## config.mk

```make
export PLATFORM = asap7
export DESIGN_NAME = key_conditioner
export DESIGN_NICKNAME = d
export VERILOG_FILES = /design/src/rtl/key_conditioner.sv
export SDC_FILE = /design/constraint.sdc
export NUM_CORES = 1
export LEC_CHECK = 0
export BUFFER_PORTS_ARGS = -buffer_cell BUFx3_ASAP7_75t_R
export CELL_PAD_IN_SITES_DETAIL_PLACEMENT = 0
export CELL_PAD_IN_SITES_GLOBAL_PLACEMENT = 1
export CORE_MARGIN = 1
export CORE_UTILIZATION = 35
export CORNER = TC
export DETAILED_ROUTE_END_ITERATION = 8
export PLACE_DENSITY_LB_ADDON = 0.2
export SLEW_MARGIN = 10
export SYNTH_ARGS = -nofsm -noshare
export SYNTH_HDL_FRONTEND = slang
export SYNTH_SLANG_ARGS = --single-unit
export TNS_END_PERCENT = 1
```

## constraint.sdc

```tcl
# times in ps, capacitances in fF
create_clock -name CLOCK_50 -period 333 [get_ports CLOCK_50]
set_input_delay 66.6 -clock CLOCK_50 [delete_from_list [all_inputs] [get_ports CLOCK_50]]
set_output_delay 66.6 -clock CLOCK_50 [all_outputs]
set_load 10 [all_outputs]
```

## src/rtl/key_conditioner.sv

```systemverilog
// Per-key synchroniser, debouncer and hold-timer for active-low pushbuttons.
// Each channel produces a clean level plus single-cycle press/release/long/repeat pulses.
module key_conditioner #(
  parameter int NUM_KEYS        = 2,
  parameter int CNT_W           = 26,
  parameter int DEBOUNCE_CYCLES = 1000000,
  parameter int LONG_CYCLES     = 50000000,
  parameter int REPEAT_CYCLES   = 10000000
) (
  input  logic                  CLOCK_50,
  input  logic                  RESET_N,
  input  logic [NUM_KEYS-1:0]   KEY,
  output logic [NUM_KEYS-1:0]   key_level,
  output logic [NUM_KEYS-1:0]   key_press,
  output logic [NUM_KEYS-1:0]   key_release,
  output logic [NUM_KEYS-1:0]   key_long,
  output logic [NUM_KEYS-1:0]   key_repeat,
  output logic [3*NUM_KEYS-1:0] key_state
);

  typedef enum logic [2:0] {
    IDLE         = 3'd0,
    PRESS_WAIT   = 3'd1,
    HELD         = 3'd2,
    LONG_HELD    = 3'd3,
    RELEASE_WAIT = 3'd4
  } state_t;

  localparam logic [CNT_W-1:0] DEB_LAST  = CNT_W'(DEBOUNCE_CYCLES - 1);
  localparam logic [CNT_W-1:0] LONG_LAST = CNT_W'(LONG_CYCLES - 1);
  localparam logic [CNT_W-1:0] REP_LAST  = CNT_W'(REPEAT_CYCLES - 1);
  localparam logic [CNT_W-1:0] CNT_ONE   = CNT_W'(1);

  for (genvar k = 0; k < NUM_KEYS; k++) begin : g_key
    logic             s1;
    logic             s2;
    logic             long_flag;
    logic             level_q;
    logic             press_q;
    logic             release_q;
    logic             long_q;
    logic             repeat_q;
    logic [CNT_W-1:0] cnt;
    state_t           state;

    always_ff @(posedge CLOCK_50 or negedge RESET_N) begin
      if (!RESET_N) begin
        s1        <= 1'b1;
        s2        <= 1'b1;
        state     <= IDLE;
        cnt       <= '0;
        long_flag <= 1'b0;
        level_q   <= 1'b0;
        press_q   <= 1'b0;
        release_q <= 1'b0;
        long_q    <= 1'b0;
        repeat_q  <= 1'b0;
      end else begin
        s1        <= KEY[k];
        s2        <= s1;
        press_q   <= 1'b0;
        release_q <= 1'b0;
        long_q    <= 1'b0;
        repeat_q  <= 1'b0;
        case (state)
          IDLE: begin
            if (!s2) begin
              state <= PRESS_WAIT;
              cnt   <= '0;
            end
          end
          PRESS_WAIT: begin
            if (s2) begin
              state <= IDLE;
            end else if (cnt == DEB_LAST) begin
              state   <= HELD;
              cnt     <= '0;
              press_q <= 1'b1;
              level_q <= 1'b1;
            end else begin
              cnt <= cnt + CNT_ONE;
            end
          end
          HELD: begin
            if (s2) begin
              state <= RELEASE_WAIT;
              cnt   <= '0;
            end else if (cnt == LONG_LAST) begin
              state     <= LONG_HELD;
              cnt       <= '0;
              long_flag <= 1'b1;
              long_q    <= 1'b1;
            end else begin
              cnt <= cnt + CNT_ONE;
            end
          end
          LONG_HELD: begin
            if (s2) begin
              state <= RELEASE_WAIT;
              cnt   <= '0;
            end else if (cnt == REP_LAST) begin
              repeat_q <= 1'b1;
              cnt      <= '0;
            end else begin
              cnt <= cnt + CNT_ONE;
            end
          end
          RELEASE_WAIT: begin
            // A short high blip while held is treated as contact chatter;
            // the hold timer restarts but the key stays logically pressed.
            if (!s2) begin
              state <= long_flag ? LONG_HELD : HELD;
              cnt   <= '0;
            end else if (cnt == DEB_LAST) begin
              state     <= IDLE;
              level_q   <= 1'b0;
              release_q <= 1'b1;
              long_flag <= 1'b0;
            end else begin
              cnt <= cnt + CNT_ONE;
            end
          end
          default: begin
            state <= IDLE;
            cnt   <= '0;
          end
        endcase
      end
    end

    assign key_level[k]       = level_q;
    assign key_press[k]       = press_q;
    assign key_release[k]     = release_q;
    assign key_long[k]        = long_q;
    assign key_repeat[k]      = repeat_q;
    assign key_state[3*k +: 3] = state;
  end

endmodule

```

==> results of run 1 <==
worst max-delay path, stage by stage, from the launching register on:
cell and delay (ps):
DFFASRHQNx1 68, OR4x1 50, OR4x1 45, OR4x1 49, OR2x2 39, OR3x1 35, XNOR2x2 30, AND2x2 19
path summary, 6_finish.rpt:
kind	from	endpoint	slack, ps	depth (start not counted)
worst min-delay path	RESET_N	g_key[1].cnt[18]	6	1
worst max register to register	g_key[0].cnt[5]	g_key[0].cnt[17]	-18	7
worst max-delay path	g_key[0].cnt[5]	g_key[0].cnt[17]	-18	7
min in group CLOCK_50	KEY[0]	g_key[0].s1	15	2
worst min register to register	g_key[0].s1	g_key[0].s2	46	1
max in group asynchronous	RESET_N	g_key[1].cnt[20]	224	2
area by class of cell:
class                           count  area, um^2
Fill cell                         978         101
Clock inverter                      3       0.525
Multi-Input combinational cell    301        30.8
Clock buffer                       13        1.60
Tap cell                          100        2.92
Tie cell                           74        3.24
Timing Repair Buffer              133        12.1
Inverter                           71        3.11
Sequential cell                    74        28.1
through the flow:
step / instances / setup slack, ps
after floorplan: 555 / -36.3
after global placement: 739 / -31.1
after detailed placement: 739 / -33.5
after CTS: 765 / -20.2
after global routing: 769 / -27.5
final: 769 / -18.1
power breakdown:
group / switching, mW / internal, mW
combinational: 0.0756 / 0.0569
clock: 0.103 / 0.0951
sequential: 0.00762 / 0.167
total: 0.186 / 0.319
Yosys cell counts (2+ instances only):
library cell   n  area [um^2]
AND2x2        16         1.40
AND3x1        14         1.22
AND4x1         9        0.919
AO21x1        20         1.75
AO221x1        2        0.292
AO22x1         4        0.525
AO32x1         6        0.700
AOI21x1       12         1.40
BUFx2         24         1.75
BUFx3          6        0.525
BUFx6f         4        0.583
DFFASRHQNx1   74         28.1
INVx1         71         3.11
NAND2x1       29         2.54
NAND3x1        2        0.321
NOR2x1        23         2.01
OA211x2       10         1.17
OA21x2        25         2.55
OAI21x1       21         2.45
OAI22x1        8         1.17
OR2x2         12         1.05
OR3x1         29         2.54
OR4x1         35         3.57
OR5x1         15         1.75
cells in the final DEF, fill, tap and decap left out, types with 3 or more instances in the layout:
cell type,count
BUFx4,9
DFFASRHQNx1,74
OR4x1,34
OA211x2,10
OR2x2,12
AO21x1,19
AO32x1,6
AOI21x1,12
AND2x2,16
TIEHIx1,74
OR3x1,29
OAI22x1,8
OR5x1,15
INVx1,71
BUFx2,3
BUFx10,3
OAI21x1,21
OA21x2,25
AND3x1,14
NOR2x1,22
AND4x1,9
BUFx6f,9
BUFx3,122
AO22x1,3
NAND2x1,29
routing by layer:
layer | global-route usage [%] | up-vias | wire length, um
M5 | 2.18 | 0 | 29
M3 | 15.2 | 221 | 729
M1 | - | 1966 | -
M4 | 1.27 | 25 | 74
M6 | 0 | 0 | 0
M7 | 0 | - | 0
M2 | 16.3 | 2867 | 566
repair_timing:
action / in CTS / in global routing
hold buffers: 2 / 0
endpoints found under the setup margin: 54 / 53
resized for setup: 3 / 1
gates cloned: 0 / 0
pin swaps: 32 / 19
setup buffers: 8 / 4
hold endpoints to repair: 2 / 0
logic make-up (layout without fill, tap and decap cells):
kind of cell           Yosys count  in the layout
AO/OA/AOI/OAI                  111            111
XOR/XNOR                         1              1
buffers and inverters          106            220
flip-flops                      74             74
other                            1             74
AND/OR/NAND/NOR                189            189
==> summary.txt, run 1 <==
Floorplan
  – Die height: about 16 um
  – Width of the die: 15.6 um
  – Site Rows: 50
  – Num ports: 20
  – Area of the die: roughly 240 um^2
  – Starting Density: 35.4%
  – Core ar.: ~180 um^2

Logic synthesis
  – Compound-Gate Fraction of Synth Area: 19.3%
  – Synth Cell Area: approximately 65 um^2
  – Top_reg_cell synth: DFFASRHQNx1
  – Seq cells post-synth: between 70 and 80
  – Largest family of logic cells by synthesized area: simple AND/OR/NAND/NOR gates
  – Synth Instances: between 400 and 500
  – Average size of a mapped cell: 0.134 um^2
  – Post-synthesis xor/xnor area fraction: less than 1%
  – Post-synthesis simple-gate area fraction: between 20% and 30%
  – Post-synthesis adder-cell area fraction: 0%
  – Synthesis Warnings: 1
  – FFs w/ async S/R, synth: 100%
  – Netlist cell types: 35
  – Seq/Total Area, Yosys: between 40% and 50%

Routing
  – Vias per std cell: between 6 and 7
  – Total wire length: about 1.4 mm
  – First drt pass iteration count: 4
  – WL/cell: 1.82 um
  – First DRT Iteration DRCs: between 90 and 100
  – DRC: 0
  – ANT nets after route: 0
  – Via count: 5079

Cells and area
  – Area grow syn2layout: 27.0%
  – N_diodes: 0
  – # nets final: roughly 670
  – Max reg flops: 52
  – Top Registers: g_key.cnt (52), g_key.state (6)
  – Core Util, Final: between 40% and 50%
  – Share of layout cells above drive strength 1: ~33%
  – Post-route cell area: just over 80 um^2
  – Largest Register: g_key.cnt

Power
  – Worst VDD drop: ~2500 uV
  – Leakage Power: about 72 nW
  – Power per Cell Area: slightly above 6000 nW/um^2
  – Final Power: between 0.5 and 0.6 mW

Setup path
  – Required @ worst endpoint: roughly 380 ps
  – Crit path DAT: roughly 400 ps
  – Worst-path fanout max: 7
  – CP Class: reg -> reg
  – Nature of the critical path startpoint: register
  – Critical path capture point type: register

CTS
  – Clock root buffer: BUFx4
  – H-tree depth: 3
  – Clock buffer count from CTS: 9
  – TritonCTS clock tree: built
  – CTS clk-pin slew, worst paths: ~27 ps
  – Worst-Skew Late Latency: 65 ps
  – Clk sinks: 74
  – CTS max path bufs: 2

Outcome
  – Status: complete, but fails checks
  – Violated checks: setup timing

STA
  – RSZ-0062 raised after global routing: yes
  – Min Hold Slack: ~6.3 ps
  – Final period utilization: 105%
  – Final setup fails: 49
  – Setup TNS: -547 ps
  – Final count of hold timing violations: 0
  – Worst Clk Skew: between 6 and 7 ps
  – Slew @ Worst Pin: ~140 ps
  – Final max-slew violation count: 0
  – Slew Limit Headroom: approximately 55%
  – Fin crit period: about 350 ps
  – Fmax: ~2800 MHz
  – Final WS setup: -18.1 ps

Place
  – I/O Buffers: 19
  – Post-DP HPWL: 1.04 mm
  – GP Congestion: ~0.55
  – Post-placement cell area: 78.8 um^2

GRT
  – Pin count of the biggest net entering global routing: 37
  – First-pass GRT wire length: 2.30 mm
  – Vias in the first global route: about 4800
  – Gr usage total: between 7 and 8%
  – GR Overflow Total: 0

Run
  – Max_cap viols: 0

Hold path
  – Worst hold-check path type: in -> async
Power figures use the tool's default switching activity.
==> run 2: changes to the inputs <==
--- a/config.mk
+++ b/config.mk
@@ -6,8 +6,6 @@
 export NUM_CORES = 1
 export LEC_CHECK = 0
 export BUFFER_PORTS_ARGS = -buffer_cell BUFx3_ASAP7_75t_R
-export CELL_PAD_IN_SITES_DETAIL_PLACEMENT = 0
-export CELL_PAD_IN_SITES_GLOBAL_PLACEMENT = 1
 export CORE_MARGIN = 1
 export CORE_UTILIZATION = 35
 export CORNER = TC
==> run 2 against run 1 <==
Compared with the run above:
- cell count shrank 0.52%
- via count fell by 0.77%
- routed wire length is 4.5% lower
- critical path type unchanged
- register-to-register slack is essentially flat
- worst setup slack gained 0.36 ps
- core utilization is 0.22 points lower
- largest power group unchanged
- combinational power is essentially flat
- worst hold slack improved by 5.3 ps
- the run still ends with setup timing unresolved
- die area stayed put
- power decreased by 3.9%
==> summary.txt, run 2 (same netlist as run 1, synthesis figures left out) <==
Outcome
  – Status: complete, but fails checks (unchanged)
  – Violated checks: setup timing (unchanged)

Setup path
  – Required @ worst endpoint: 390 ps (was 382 ps)
  – CP peak stage delay: 65 ps (was 68 ps)
  – Nature of the critical path startpoint: register (unchanged)
  – Worst-path fanout max: 7 (unchanged)
  – CP Class: reg -> reg (unchanged)
  – Slowest-stage cell, CP: DFFASRHQNx1 (unchanged)
  – Crit path DAT: 408 ps (was 400 ps)
  – Worst path top cell family by delay: simple AND/OR/NAND/NOR gates (unchanged)
  – Crit-path cells: OR3x1 -> OR5x1 -> BUFx3 -> OA31x2 -> AO21x1 -> AOI22x1 -> BUFx6f -> NOR2x2 -> AO32x1 (was OR4x1 -> OR4x1 -> OR4x1 -> OR2x2 -> OR3x1 -> XNOR2x2 -> AND2x2)
  – Critical path capture point type: register (unchanged)
  – CP bufs+invs: 2 (was 0)

Place
  – I/O Buffers: 19 (unchanged)
  – Post-DP HPWL: 1.02 mm (was 1.04 mm)
  – Post-placement cell area: 79.1 um^2 (was 78.8 um^2)
  – GP Congestion: 0.563 (was 0.553)

Power
  – Power per Cell Area: 5920 nW/um^2 (was 6130 nW/um^2)
  – Final Power: 0.485 mW (was 0.505 mW)
  – Worst VDD drop: 1890 uV (was 2470 uV)
  – Int Pwr: 0.295 mW (was 0.319 mW)
  – Psw: 0.190 mW (was 0.186 mW)
  – Leakage Power: 71.2 nW (was 72.1 nW)
  – Clock Power Share: 36.8% (was 39.2%)
  – Combinational share of power: 27.3% (was 26.3%)
  – Switching Share: 39.1% (was 36.8%)
  – Sequential power share: 35.9% (was 34.6%)

Floorplan
  – Site Rows: 50 (unchanged)
  – Width of the die: 15.6 um (unchanged)
  – Num ports: 20 (unchanged)
  – Starting Density: 35.4% (unchanged)
  – Core ar.: 183 um^2 (unchanged)
  – Area of the die: 244 um^2 (unchanged)
  – Die height: 15.6 um (unchanged)

STA
  – Slew @ Worst Pin: 165 ps (was 143 ps)
  – Final WS setup: -17.8 ps (was -18.1 ps)
  – Final count of hold timing violations: 0 (unchanged)
  – RSZ-0062 raised after global routing: yes (unchanged)
  – Final max-slew violation count: 0 (unchanged)
  – Final period utilization: 105% (about the same)
  – Min Hold Slack: 11.5 ps (was 6.26 ps)
  – Final setup fails: 45 (was 49)
  – Slew Limit Headroom: 48.5% (was 55.4%)
  – Fmax: 2850 MHz (about the same)
  – Worst Clk Skew: 6.80 ps (was 6.21 ps)
  – Fin crit period: 351 ps (about the same)

Routing
  – WL/cell: 1.75 um (was 1.82 um)
  – First DRT Iteration DRCs: 123 (was 91)
  – Via count: 5040 (was 5079)
  – M2 wire length: 535 um (was 566 um)
  – Vias per std cell: 6.59 (was 6.60)
  – Total wire length: 1.34 mm (was 1.40 mm)
  – First drt pass iteration count: 4 (unchanged)
  – DRC: 0 (unchanged)
  – ANT nets after route: 0 (unchanged)
  – Length of routed M3 wiring: 685 um (was 729 um)
  – WL M4: 86 um (was 74 um)

Cells and area
  – Max reg flops: 52 (unchanged)
  – Commonest non-fill, non-tap cells in the layout: 115 x BUFx3, 74 x DFFASRHQNx1, 74 x TIEHIx1 (was 122 x BUFx3, 74 x DFFASRHQNx1, 74 x TIEHIx1)
  – Core Util, Final: 44.8% (was 45.0%)
  – Share of layout cells above drive strength 1: 33.1% (was 33.3%)
  – N_diodes: 0 (unchanged)
  – Most common cell after layout, fill and taps aside: BUFx3 (unchanged)
  – Largest Register: g_key.cnt (unchanged)
  – # nets final: 664 (was 668)
  – Post-route cell area: 81.9 um^2 (was 82.3 um^2)
  – Area grow syn2layout: 26.4% (was 27.0%)
  – Top Registers: g_key.cnt (52), g_key.state (6) (unchanged)

CTS
  – Clk sinks: 74 (unchanged)
  – CTS clk-pin slew, worst paths: 29 ps (was 27 ps)
  – CTS max path bufs: 2 (unchanged)
  – Clock buffer count from CTS: 9 (unchanged)
  – TritonCTS clock tree: built (unchanged)
  – Worst-Skew Late Latency: 67 ps (was 65 ps)
  – H-tree depth: 3 (unchanged)
  – Clock root buffer: BUFx4 (unchanged)

GRT
  – Vias in the first global route: 4637 (was 4761)
  – First-pass GRT wire length: 2.20 mm (was 2.30 mm)
  – Pin count of the biggest net entering global routing: 47 (was 37)
  – GR Overflow Total: 0 (unchanged)
  – Gr usage total: 6.90% (was 7.20%)

Run
  – Max_cap viols: 0 (unchanged)

Hold path
  – Worst hold-check path type: in -> reg (was in -> async)
[run 2: final timing paths]
| check | slack (ps) | endpoint | start | cells past startpoint |
|---|---|---|---|---|
| max in group asynchronous | 224 | g_key[1].cnt[2] | RESET_N | 2 |
| min in group asynchronous | 12 | g_key[0].long_q | RESET_N | 1 |
| max | -18 | g_key[1].cnt[2] | g_key[1].cnt[6] | 9 |
| max reg2reg | -18 | g_key[1].cnt[2] | g_key[1].cnt[6] | 9 |
| min | 12 | g_key[1].s1 | KEY[1] | 2 |
| min reg2reg | 46 | g_key[1].s2 | g_key[1].s1 | 1 |
[run 2: power groups by stage]
stage	clock network (mW)	registers, mW	logic (mW)
2_1_floorplan	0	0.183	0.0869
3_3_place_gp	0	0.180	0.127
3_5_place_dp	0	0.180	0.128
4_1_cts	0.182	0.174	0.132
5_1_grt	0.191	0.175	0.139
6_report	0.179	0.174	0.132
[run 2: repair_timing]
action	in CTS	in global routing
pin swaps	30	15
setup buffers	5	0
setup endpoints to repair	54	52
hold endpoints to repair	2	0
resized for setup	8	1
hold buffers	2	0
cloned	0	0
[run 2: worst reg2reg max path, stage by stage (launching register included)]
cell	delay [ps]
DFFASRHQNx1	65
OR3x1	40
OR5x1	55
BUFx3	24
OA31x2	23
AO21x1	24
AOI22x1	28
BUFx6f	29
NOR2x2	19
AO32x1	36
[run 2: stage by stage]
stage / std cells / worst slack [ps] / TNS, ps
2_1_floorplan: 555 / -36.3 / -1496
3_3_place_gp: 742 / -29.6 / -868
3_5_place_dp: 742 / -34.0 / -1052
4_1_cts: 765 / -17.7 / -443
5_1_grt: 765 / -26.2 / -853
6_report: 765 / -17.8 / -445
[run 2: final cells by class]
cell class,instances,area [um^2]
Fill cell,942,101
Multi-Input combinational cell,301,30.8
Sequential cell,74,28.1
Timing Repair Buffer,129,11.9
Tie cell,74,3.24
Inverter,71,3.11
Tap cell,100,2.92
Clock buffer,10,1.12
Clock inverter,6,0.787
[run 2: layer usage]
metal	share of wire, %	track usage (%)	vias up
M1	-	-	1958
M2	40	16.0	2815
M7	0	0	-
M4	6.4	1.64	26
M3	51	14.1	239
M5	2.2	1.93	2
M6	0	0	0
==> run 3: changes to the inputs <==
--- a/config.mk
+++ b/config.mk
@@ -11,6 +11,7 @@
 export CORNER = TC
 export DETAILED_ROUTE_END_ITERATION = 8
 export PLACE_DENSITY_LB_ADDON = 0.2
+export SKIP_CTS_REPAIR_TIMING = 1
 export SLEW_MARGIN = 10
 export SYNTH_ARGS = -nofsm -noshare
 export SYNTH_HDL_FRONTEND = slang
==> run 3 against run 2 <==
Compared with the run above:
- combinational power increased by 7%
- worst setup slack got worse by 3.3 ps
- cell area increased by 0.89%
- sequential power barely moved
- register-to-register slack got worse by 3 ps
- the run still ends with setup timing unresolved
- largest cell class unchanged
- critical endpoint is now g_key[0].cnt[4]
- via count rose by 0.91%
==> summary.txt, run 3 (same netlist as run 1, synthesis figures left out) <==
Cells and area
  – Share of layout cells above drive strength 1: 33.7% (was 33.1%)
  – N_diodes: 0 (unchanged)
  – Top Registers: g_key.cnt (52), g_key.state (6) (unchanged)
  – Max reg flops: 52 (unchanged)
  – Largest Register: g_key.cnt (unchanged)
  – FILL cells: 937 (was 942)
  – Area grow syn2layout: 27.5% (was 26.4%)
  – Most common cell after layout, fill and taps aside: BUFx3 (unchanged)
  – # nets final: 670 (was 664)
  – Commonest non-fill, non-tap cells in the layout: 119 x BUFx3, 74 x DFFASRHQNx1, 74 x TIEHIx1 (was 115 x BUFx3, 74 x DFFASRHQNx1, 74 x TIEHIx1)
  – Post-route cell area: 82.7 um^2 (was 81.9 um^2)

Power
  – Switching Share: 38.9% (was 39.1%)
  – Clock Power Share: 36.2% (was 36.8%)
  – Sequential power share: 35.3% (was 35.9%)
  – Leakage Power: 72.4 nW (was 71.2 nW)
  – Int Pwr: 0.302 mW (was 0.295 mW)
  – Psw: 0.192 mW (was 0.190 mW)
  – Final Power: 0.494 mW (was 0.485 mW)
  – Worst VDD drop: 1890 uV (about the same)
  – Combinational share of power: 28.5% (was 27.3%)
  – Power per Cell Area: 5980 nW/um^2 (was 5920 nW/um^2)

Setup path
  – Required @ worst endpoint: 391 ps (was 390 ps)
  – Crit path DAT: 412 ps (was 408 ps)
  – Worst R2R End: g_key[0].cnt[4] (was g_key[1].cnt[2])
  – CP Class: reg -> reg (unchanged)
  – Worst-path fanout max: 4 (was 7)
  – FF-to-FF path depth: 9 (unchanged)
  – R2R Setup Slk: -21 ps (was -18 ps)
  – Worst r2r src: g_key[0].cnt[5] (was g_key[1].cnt[6])
  – Nature of the critical path startpoint: register (unchanged)
  – Critical path capture point type: register (unchanged)

CTS
  – Clock buffer count from CTS: 9 (unchanged)
  – TritonCTS clock tree: built (unchanged)
  – H-tree depth: 3 (unchanged)
  – Clk sinks: 74 (unchanged)
  – CTS max path bufs: 2 (unchanged)
  – Clock root buffer: BUFx4 (unchanged)
  – CTS clk-pin slew, worst paths: 29 ps (about the same)
  – Worst-Skew Late Latency: 66 ps (was 67 ps)

Routing
  – First drt pass iteration count: 4 (unchanged)
  – DRC: 0 (unchanged)
  – WL/cell: 1.74 um (was 1.75 um)
  – Via count: 5086 (was 5040)
  – Vias per std cell: 6.60 (was 6.59)
  – ANT nets after route: 0 (unchanged)
  – First DRT Iteration DRCs: 118 (was 123)
  – Total wire length: 1.34 mm (about the same)

STA
  – Final period utilization: 106% (was 105%)
  – Worst Clk Skew: 6.52 ps (was 6.80 ps)
  – Slew Limit Headroom: 48.6% (was 48.5%)
  – Fin crit period: 354 ps (was 351 ps)
  – Final setup fails: 52 (was 45)
  – Final count of hold timing violations: 0 (unchanged)
  – Final max-slew violation count: 0 (unchanged)
  – RSZ-0062 raised after global routing: yes (unchanged)
  – Fmax: 2820 MHz (was 2850 MHz)
  – Slew @ Worst Pin: 164 ps (was 165 ps)
  – Final WS setup: -21.1 ps (was -17.8 ps)
  – Setup TNS: -712 ps (was -445 ps)

Outcome
  – Violated checks: setup timing (unchanged)
  – Status: complete, but fails checks (unchanged)

Place
  – Dpl ws: -34.0 ps (unchanged)
  – Post-placement cell area: 79.1 um^2 (unchanged)
  – GP Congestion: 0.563 (unchanged)
  – Post-DP HPWL: 1.02 mm (unchanged)
  – I/O Buffers: 19 (unchanged)

Floorplan
  – Num ports: 20 (unchanged)
  – Die height: 15.6 um (unchanged)
  – Area of the die: 244 um^2 (unchanged)
  – Starting Density: 35.4% (unchanged)
  – Width of the die: 15.6 um (unchanged)
  – Core ar.: 183 um^2 (unchanged)
  – Site Rows: 50 (unchanged)

GRT
  – Vias in the first global route: 4608 (was 4637)
  – Gr usage total: 6.82% (was 6.90%)
  – Pin count of the biggest net entering global routing: 47 (unchanged)
  – First-pass GRT wire length: 2.17 mm (was 2.20 mm)
  – GR Overflow Total: 0 (unchanged)

Run
  – Max_cap viols: 0 (unchanged)

Hold path
  – Worst hold-check path type: in -> async (was in -> reg)
[run 3: routing by layer]
metal / up-vias / routed length, um / track usage (%)
M7: - / 0 / 0
M6: 0 / 0 / 0
M5: 0 / 31 / 1.93
M4: 30 / 98 / 1.64
M3: 254 / 685 / 13.9
M2: 2832 / 529 / 15.8
M1: 1970 / - / -
[run 3: final cells by class]
type	count	area, um^2	share of cell area, %
multi-input cells	301	30.9	37.3
flip-flops and latches	74	28.1	33.9
tie cells	74	3.24	3.92
clock inverters	6	0.787	0.953
inverters	71	3.11	3.76
well taps	100	2.92	3.53
clock buffers	10	1.12	1.36
repair buffers	135	12.6	15.2
[run 3: how the worst max path moves through the flow]
stage,from,endpoint,slack (ps),cells past startpoint
after global routing,g_key[0].cnt[5],g_key[0].cnt[4],-28,9
after detailed placement,g_key[0].cnt[0],g_key[0].cnt[22],-34,7
after CTS,g_key[0].cnt[0],g_key[0].cnt[22],-39,7
final,g_key[0].cnt[5],g_key[0].cnt[4],-21,9
after global placement,g_key[0].cnt[0],g_key[0].cnt[22],-30,7
after floorplan,g_key[1].cnt[1],g_key[1].cnt[8],-36,10
[run 3: critical path, stage by stage, from the launching register on]
cell and delay [ps]:
DFFASRHQNx1 72, OR4x1 50, OR4x1 41, OR5x1 54, AO21x1 29, AOI21x1 23, NAND2x2 19, BUFx3 24
BUFx3 18, AND3x1 15
[run 3: power by group through the flow]
stage / Sequential, mW / Clock [mW] / Combinational [mW]
floorplan: 0.183 / 0 / 0.0869
global placement: 0.180 / 0 / 0.127
detailed placement: 0.180 / 0 / 0.128
CTS: 0.175 / 0.182 / 0.128
global route: 0.175 / 0.191 / 0.147
finish: 0.174 / 0.179 / 0.141
[run 3: metrics by stage]
step           std cells  utilization, %  hold WS [ps]
2_1_floorplan        555               -          39.9
3_3_place_gp         742            43.2          47.0
3_5_place_dp         742            43.2          47.2
4_1_cts              758            44.3         -5.81
5_1_grt              771            45.2          7.98
6_report             771            45.2          11.6
